[config.mk]
export PLATFORM = ihp-sg13g2
export DESIGN_NAME = delay_chain_sampler
export DESIGN_NICKNAME = d
export VERILOG_FILES = /design/src/rtl/sampler_pkg.sv /design/src/rtl/sampler_timer.sv /design/src/rtl/delay_chain_sampler.sv
export SDC_FILE = /design/constraint.sdc
export NUM_CORES = 1
export LEC_CHECK = 0
export CORE_ASPECT_RATIO = 2
export CORE_MARGIN = 18
export CORE_UTILIZATION = 50
export CTS_CLUSTER_SIZE = 5
export DETAILED_ROUTE_END_ITERATION = 8
export DONT_BUFFER_PORTS = 1
export GPL_ROUTABILITY_DRIVEN = 0
export PLACE_DENSITY = 0.67
export RECOVER_POWER = 25
export SLEW_MARGIN = 25
export SYNTH_ARGS = -nofsm -noshare
export SYNTH_HDL_FRONTEND = slang
export SYNTH_SLANG_ARGS = --single-unit
[constraint.sdc]
create_clock -name clk -period 2 [get_ports clk]
set_input_delay 0.1 -clock clk [delete_from_list [all_inputs] [get_ports clk]]
set_output_delay 0.1 -clock clk [all_outputs]
set_load 0.01 [all_outputs]
[src/rtl/sampler_pkg.sv]
// Shared types and constants for the delay-chain launch/capture sampler.
package sampler_pkg;

    typedef enum logic [2:0] {
        S_IDLE,
        S_LAUNCH,
        S_WAIT,
        S_CHECK,
        S_SETTLE,
        S_DONE
    } state_e;

    localparam int unsigned CAPT_GAP_MAX = 15;
    localparam int unsigned SETTLE_MAX   = 255;
    // Wide enough to hold SETTLE_MAX-1 and CAPT_GAP_MAX-1
    localparam int unsigned TIMER_W      = 8;

endpackage

[src/rtl/sampler_timer.sv]
// Loadable down-counter shared by the WAIT and SETTLE phases; o_tc_c flags zero.
module sampler_timer
    import sampler_pkg::*;
(
    input  logic               clk,
    input  logic               rst_n,
    input  logic               i_load,
    input  logic [TIMER_W-1:0] i_load_val,
    output logic               o_tc_c
);

    logic [TIMER_W-1:0] r_count;

    always_ff @(posedge clk or negedge rst_n) begin
        if (!rst_n) begin
            r_count <= '0;
        end else if (i_load) begin
            r_count <= i_load_val;
        end else if (r_count != '0) begin
            r_count <= r_count - TIMER_W'(1);
        end
    end

    assign o_tc_c = (r_count == '0);

endmodule

[src/rtl/delay_chain_sampler.sv]
// Launches an edge into a spy delay chain, captures its output CAPT_GAP edges
// later and counts trials whose capture missed the settled value.
module delay_chain_sampler
    import sampler_pkg::*;
#(
    parameter int unsigned TRIAL_W    = 16,
    parameter int unsigned CAPT_GAP   = 1,
    parameter int unsigned SETTLE_CYC = 4,
    parameter int unsigned INVERT     = 0
) (
    input  logic               clk,
    input  logic               rst_n,
    input  logic               start,
    input  logic [TRIAL_W-1:0] num_trials,
    output logic               path_launch,   // to chain pathInput
    input  logic               path_result,   // from chain pathResult
    output logic               busy,
    output logic               done,
    output logic [TRIAL_W-1:0] err_count,
    output logic [TRIAL_W-1:0] trial_count,
    output logic               last_sample
);

    if (CAPT_GAP < 1 || CAPT_GAP > CAPT_GAP_MAX) begin : g_bad_capt_gap
        $error("delay_chain_sampler: CAPT_GAP out of range");
    end
    if (SETTLE_CYC < 1 || SETTLE_CYC > SETTLE_MAX) begin : g_bad_settle
        $error("delay_chain_sampler: SETTLE_CYC out of range");
    end

    localparam logic [TIMER_W-1:0] GAP_LOAD    = TIMER_W'(CAPT_GAP - 1);
    localparam logic [TIMER_W-1:0] SETTLE_LOAD = TIMER_W'(SETTLE_CYC - 1);
    localparam logic               INV_BIT     = 1'(INVERT);

    state_e             r_state;
    state_e             w_state_nxt;
    logic               w_tmr_load;
    logic [TIMER_W-1:0] w_tmr_val;
    logic               w_tmr_tc;
    logic               w_expected;

    logic               r_path_launch;
    logic               r_busy;
    logic               r_done;
    logic [TRIAL_W-1:0] r_err_count;
    logic [TRIAL_W-1:0] r_trial_count;
    logic [TRIAL_W-1:0] r_num_trials;
    logic               r_last_sample;
    // Capture flop for the asynchronous chain output; resolved for a cycle before use
    (* async_reg = "true" *) logic r_sample_q;

    sampler_timer u_timer (
        .clk        (clk),
        .rst_n      (rst_n),
        .i_load     (w_tmr_load),
        .i_load_val (w_tmr_val),
        .o_tc_c     (w_tmr_tc)
    );

    always_ff @(posedge clk or negedge rst_n) begin
        if (!rst_n) begin
            r_state <= S_IDLE;
        end else begin
            r_state <= w_state_nxt;
        end
    end

    always_comb begin
        w_state_nxt = r_state;
        w_tmr_load  = 1'b0;
        w_tmr_val   = '0;
        case (r_state)
            S_IDLE: begin
                if (start) begin
                    w_state_nxt = (num_trials != '0) ? S_LAUNCH : S_DONE;
                end
            end
            S_LAUNCH: begin
                w_state_nxt = S_WAIT;
                w_tmr_load  = 1'b1;
                w_tmr_val   = GAP_LOAD;
            end
            S_WAIT: begin
                if (w_tmr_tc) begin
                    w_state_nxt = S_CHECK;
                end
            end
            S_CHECK: begin
                w_state_nxt = S_SETTLE;
                w_tmr_load  = 1'b1;
                w_tmr_val   = SETTLE_LOAD;
            end
            S_SETTLE: begin
                if (w_tmr_tc) begin
                    w_state_nxt = (r_trial_count < r_num_trials) ? S_LAUNCH : S_DONE;
                end
            end
            S_DONE: begin
                w_state_nxt = S_IDLE;
            end
            default: begin
                w_state_nxt = S_IDLE;
            end
        endcase
    end

    assign w_expected = r_path_launch ^ INV_BIT;

    always_ff @(posedge clk or negedge rst_n) begin
        if (!rst_n) begin
            r_path_launch <= 1'b0;
            r_busy        <= 1'b0;
            r_done        <= 1'b0;
            r_err_count   <= '0;
            r_trial_count <= '0;
            r_num_trials  <= '0;
            r_last_sample <= 1'b0;
            r_sample_q    <= 1'b0;
        end else begin
            r_busy <= (w_state_nxt != S_IDLE);
            r_done <= (w_state_nxt == S_DONE);
            case (r_state)
                S_IDLE: begin
                    if (start) begin
                        r_num_trials  <= num_trials;
                        r_err_count   <= '0;
                        r_trial_count <= '0;
                    end
                end
                S_LAUNCH: begin
                    r_path_launch <= ~r_path_launch;
                end
                S_WAIT: begin
                    if (w_tmr_tc) begin
                        r_sample_q <= path_result;
                    end
                end
                S_CHECK: begin
                    if (r_sample_q != w_expected) begin
                        r_err_count <= r_err_count + TRIAL_W'(1);
                    end
                    r_trial_count <= r_trial_count + TRIAL_W'(1);
                    r_last_sample <= r_sample_q;
                end
                default: begin
                end
            endcase
        end
    end

    assign path_launch = r_path_launch;
    assign busy        = r_busy;
    assign done        = r_done;
    assign err_count   = r_err_count;
    assign trial_count = r_trial_count;
    assign last_sample = r_last_sample;

endmodule
==> metrics.yaml, run 1 <==
outcome: "finished, violations left"
violations: "max-fanout violations"
synth_simple_gate_area_share_pct: 23.69
hold_ws_ps: 35.43
cts_setup_buffers: 0
cp_max_fo: 7
taps: 0
cts-root-buf: "buf_8"
core_area_mm2: 0.01161
hold_violations: 0
ctsResizeCount: 0
grt_pass1_wl_um: 18080
slew_headroom_pct: 85.10
synth_comb_area_leader: "simple AND/OR/NAND/NOR gates"
grt_use_total_pct: 7.847
multiInputGateArea_mm2: 0.002618
yosysTopAreaCellShare_pct: 52.76
placed_area_mm2: 0.005937
yosysSeqAreaShare_pct: 52.76
avgRoutedWirePerCell_um: 29.61
ir_drop_v: 0.006429
clk_latency_ps: 290
syn_area_per_cell_um2: 17.27
drive_above_1_share_pct: 5.330
tightest_slew_ps: 373.5
critical_path_class: "reg2reg"
crit_required_ps: 2170
synth_cells: 344
fill_cells: 580
overflow: 0
via_count: 2713
fin_skew_ps: 6.933
initial_core_util_pct: 51.17
yosys.area.top_type: "dfrbpq_1"
clock_sinks: 64
design_area_mm2: 0.007083
power_leakage_nw: 334.1
hp-class: "in2reg"
period_share_pct: 73.08
layout_commonest_cell: "dfrbpq_1"
worst_setup_path_end_kind: "register"
finalNetCount: 416
syn_to_final_growth_pct: 19.21
antenna_found_initial: 0
drv_fanout: 1
finalMaxSlewViolations: 0
synthXorXnorAreaFrac_pct: 4.153
clk_path_buf_depth: 2
power_mw: 4.935
row_count: 40
drtIter0Drc: 190
synth_mux_area_share_pct: 5.496
dr.pass1.iters: 4
h-tree-depth: 4
synth_compound_area_share_pct: 10.72
fin_crit_ps: 1462
setup_viol: 0
port_buffers: 0
seqCellArea_mm2: 0.003135
synthesis.nets: 364
io_pins: 56
drc: 0
netlist_top_cells_area: "dfrbpq_1 (53%), o21ai_1 (6.4%), mux2_1 (5.5%)"
grt_max_degree: 65
power_per_cell_area_mw_per_mm2: 696.7
synth.distinct_cells: 31
die_area_mm2: 0.02151
grt_pass1_vias: 2602
final_cell_mix: "dfrbpq_1 (64), o21ai_1 (42), nand2_1 (27)"
max_freq_mhz: 684.2
ys_warn_count: 1
viasPerCell: 6.886
post-dp-hpwl_um: 8009
tns_ps: 0
arrival_ps: 1630
n_antenna_cell: 0
synth_seq_cells: 64
netlist_area_mm2: 0.005942
drt_wl_total_um: 11670
path_clk_slew_ps: 30
die_h_um: 190.2
worstSetupStartpointType: "register"
chipWidth_um: 113.1
ant_nets: 0
drv_cap: 0
numCtsBuffers: 17
rsz0062_at_grt: "false"
cts_tree: "done"
layer usage:
metal	vias up	track usage, %	wire length (um)
Metal1	1369	-	-
Metal5	-	0	20
Metal3	73	10.23	4557
Metal4	6	0.3455	316
Metal2	1265	22.07	6773
Yosys cell counts, drive strengths merged:
| library cell | instances |
|---|---|
| dfrbpq | 64 |
| o21ai | 42 |
| nand2 | 27 |
| nor2 | 26 |
| nand3 | 19 |
| a21oi | 18 |
| mux2 | 18 |
| nand2b | 17 |
| inv | 15 |
| buf | 12 |
| nand4 | 12 |
| xor2 | 12 |
| nor2b | 9 |
| nor3 | 9 |
| nor4 | 7 |
| or2 | 5 |
| or3 | 5 |
| xnor2 | 5 |
| a221oi | 4 |
| and3 | 4 |
| and4 | 4 |
| nand3b | 4 |
| a22oi | 2 |
| and2 | 2 |
| a21o | 1 |
| or4 | 1 |
flip-flops by register name, summed over array words and instances (netlist names):
| name | count |
|---|---|
| err_count | 16 |
| r_num_trials | 16 |
| trial_count | 16 |
| u_timer.r_count | 8 |
| r_state | 3 |
| busy | 1 |
| done | 1 |
| last_sample | 1 |
| path_launch | 1 |
| r_sample_q | 1 |
cell families (layout without fill, tap and decap cells):
group,count (synthesis),count (layout)
compound gates,67,67
flops,64,64
buf+inv,27,77
simple gates,151,151
xor+xnor,17,17
mux,18,18
layout make-up:
cell class                 count  area share, %
timing repair buffer          45          7.044
multi-input combinational    253          36.96
inverter                      15          1.153
clock buffer                  17          10.58
sequential                    64          44.26
power breakdown:
group / total (mW) / switching, mW / internal, mW
Sequential: 2.40 / 0.205 / 2.20
Clock: 1.64 / 0.447 / 1.19
Combinational: 0.894 / 0.469 / 0.424
stage by stage:
step	util [%]	cells	setup WS [ps]
floorplan	-	344	702.0
global placement	51.13	346	603.7
detailed placement	51.13	346	576.2
CTS	60.25	382	108.1
global route	61.00	394	414.2
finish	61.00	394	538.4
critical path: stages, from the launching register on:
cell and delay, ps:
dfrbpq_1 240, xor2_1 190, a22oi_1 110, nor2_1 260, buf_1 200, nand4_1 150
xor2_1 130, nor2_1 60
path summary, 6_finish.rpt:
path | startpoint | end | slack [ps] | depth (start not counted)
worst max-delay path | path_launch | err_count[6] | 540 | 7
worst max register to register | path_launch | err_count[6] | 540 | 7
worst min-delay path | start | err_count[8] | 40 | 3
min in group asynchronous | rst_n | r_state[1] | 630 | 3
max in group asynchronous | rst_n | r_state[2] | 820 | 5
worst min register to register | u_timer.r_count[7] | u_timer.r_count[7] | 300 | 2
repair_timing:
item	CTS	global route
hold endpoints to repair	82	0
hold buffers	19	0
setup endpoints to repair	0	0
No activity file was read; power rests on OpenSTA's default activity.
==> inputs of run 2 (changes only) <==
--- a/config.mk
+++ b/config.mk
@@ -12,7 +12,7 @@
 export DETAILED_ROUTE_END_ITERATION = 8
 export DONT_BUFFER_PORTS = 1
 export GPL_ROUTABILITY_DRIVEN = 0
-export PLACE_DENSITY = 0.67
+export PLACE_DENSITY = 0.69
 export RECOVER_POWER = 25
 export SLEW_MARGIN = 25
 export SYNTH_ARGS = -nofsm -noshare
==> constraint.sdc (replaced) <==
create_clock -name clk -period 1.3 [get_ports clk]
set_input_delay 0.065 -clock clk [delete_from_list [all_inputs] [get_ports clk]]
set_output_delay 0.065 -clock clk [all_outputs]
set_load 0.01 [all_outputs]
==> metrics.yaml, run 2 (same netlist as run 1, synthesis figures left out) <==
grt_max_degree: 65  # unchanged
crit_required_ps: 1470  # -700 ps
fin_crit_ps: 1251  # -211.1 ps
io_pins: 56  # unchanged
final_cells: 430  # +9.1%
ir_drop_v: 0.009727  # +51%
drtIter0Drc: 163  # -14%
port_buffers: 0  # unchanged
finalNetCount: 452  # +8.7%
n_antenna_cell: 0  # unchanged
cp_max_fo: 5  # -2
rsz0062_at_grt: "false"
cts-root-buf: "buf_8"
slowest_delay_ps: 200  # -60 ps
multiInputGateArea_mm2: 0.002640  # +0.83%
h-tree-depth: 4  # unchanged
drt_wl_total_um: 12000  # +2.9%
drv_fanout: 2  # +1
design_area_mm2: 0.007399  # +4.5%
violations: "max-fanout violations"
internal_power_mw: 5.962  # +56%
grt_use_total_pct: 8.116  # +0.27 points
arrival_ps: 1420  # -210 ps
final_cell_mix: "dfrbpq_1 (61), buf_1 (57), o21ai_1 (42)"
dr.pass1.iters: 5  # +1
fill_cells: 553  # -4.7%
row_count: 40  # unchanged
fin_skew_ps: 6.604  # -0.3284 ps
clk_latency_ps: 290  # about the same
clk_path_buf_depth: 2  # unchanged
period_share_pct: 96.20  # +23 points
tightest_slew_ps: 871.0  # +497.5 ps
cts_tree: "done"
syn_to_final_growth_pct: 24.52
switching_share_pct: 22.94  # +0.23 points
overflow: 0  # unchanged
p_switching_mw: 1.774  # +58%
finalMaxSlewViolations: 0  # unchanged
grt_pass1_vias: 2724  # +4.7%
hp-start: "num_trials[2]"
power_per_cell_area_mw_per_mm2: 1046  # +50%
via_count: 2850  # +5.0%
reg2reg_from: "trial_count[6]"
post-dp-hpwl_um: 8758  # +9.3%
hp-class: "in2reg"
critical_path_class: "reg2reg"
power_frac_seq_pct: 47.0  # -1.6 points
placed_area_mm2: 0.006243  # +5.2%
die_h_um: 190.2  # unchanged
drive_above_1_share_pct: 7.442  # +2.1 points
taps: 0  # unchanged
path_clk_slew_ps: 30  # about the same
power_leakage_nw: 320.6  # -4.0%
viasPerCell: 6.628  # -3.7%
tns_ps: 0  # unchanged
crit_chain: "and4_1 > and4_1 > nand3_1 > nor2_2 > nand4_1 > mux2_1"
numCtsBuffers: 17  # unchanged
layout_commonest_cell: "dfrbpq_1"
antenna_found_initial: 0  # unchanged
initial_core_util_pct: 51.17  # unchanged
core_area_mm2: 0.01161  # unchanged
p_clk_share_pct: 32.6  # -0.6 points
outcome: "finished, violations left"
avgRoutedWirePerCell_um: 27.91  # -5.7%
grt_pass1_wl_um: 18740  # +3.7%
drc: 0  # unchanged
worst_setup_path_end_kind: "register"
worstSetupStartpointType: "register"
drv_cap: 0  # unchanged
setup_viol: 0  # unchanged
cpMostUsedCell: "and4_1"
die_area_mm2: 0.02151  # unchanged
slew_headroom_pct: 65.26  # -20 points
ant_nets: 0  # unchanged
crit_buf_inv: 0  # -1
clock_sinks: 64  # unchanged
max_freq_mhz: 799.7  # +17%
p_comb_share_pct: 20.3  # +2.2 points
seqCellArea_mm2: 0.003141  # +0.17%
crit_start: "trial_count[6]"
placed_cells: 387  # +12%
hold_violations: 0  # unchanged
crit_family: "simple AND/OR/NAND/NOR gates"
chipWidth_um: 113.1  # unchanged
cpMaxStageDelayCell: "dfrbpq_2"
run 2: final cells by class:
| cell class | instances | share of cell area (%) |
|---|---|---|
| Clock buffer | 17 | 10.13 |
| Inverter | 15 | 1.103 |
| Multi-Input combinational cell | 253 | 35.68 |
| Sequential cell | 64 | 42.45 |
| Timing Repair Buffer | 81 | 10.64 |
run 2: worst paths after layout:
path                                       to  slack (ps)  cells after the start
max reg2reg                   trial_count[15]          50                      6
max in group asynchronous    r_num_trials[10]         160                      2
min                                      done          60                      4
min in group asynchronous       err_count[13]        1080                      2
max                           trial_count[15]          50                      6
min reg2reg                u_timer.r_count[7]         290                      2
run 2: repair_timing:
action	4_1_cts	5_1_grt
endpoints found under the hold margin	82	65
endpoints found under the setup margin	0	16
hold buffers	18	3
setup buffers	0	5
gates resized for setup	0	9
run 2: power groups by stage:
stage | sequential (mW) | clock (mW) | combinational (mW)
after floorplan | 3.63 | 0 | 1.05
after global placement | 3.65 | 0 | 1.42
after detailed placement | 3.66 | 0 | 1.44
after CTS | 3.64 | 2.55 | 1.49
after global routing | 3.69 | 2.66 | 1.73
final | 3.64 | 2.52 | 1.57
run 2: through the flow:
step	setup slack, ps	total power [mW]	utilization (%)	hold slack, ps
2_1_floorplan	1.961	4.675	-	160.6
3_3_place_gp	47.88	5.063	53.77	166.7
3_5_place_dp	55.07	5.106	53.77	167.8
4_1_cts	35.67	7.686	62.75	-122.1
5_1_grt	0.1745	8.078	63.72	37.48
6_report	49.46	7.736	63.72	57.92
run 2: routing by layer:
metal / global-route usage (%) / wire (um) / vias up
Metal5: 0 / 5 / -
Metal1: - / - / 1432
Metal3: 10.61 / 4516 / 84
Metal2: 22.82 / 6973 / 1332
Metal4: 0.3239 / 505 / 2
run 2: worst register-to-register path, stage delays in order, from the launching register on:
cell and delay, ps:
dfrbpq_2 200, and4_1 170, and4_1 200, nand3_1 140, nor2_2 100, nand4_1 150
mux2_1 160
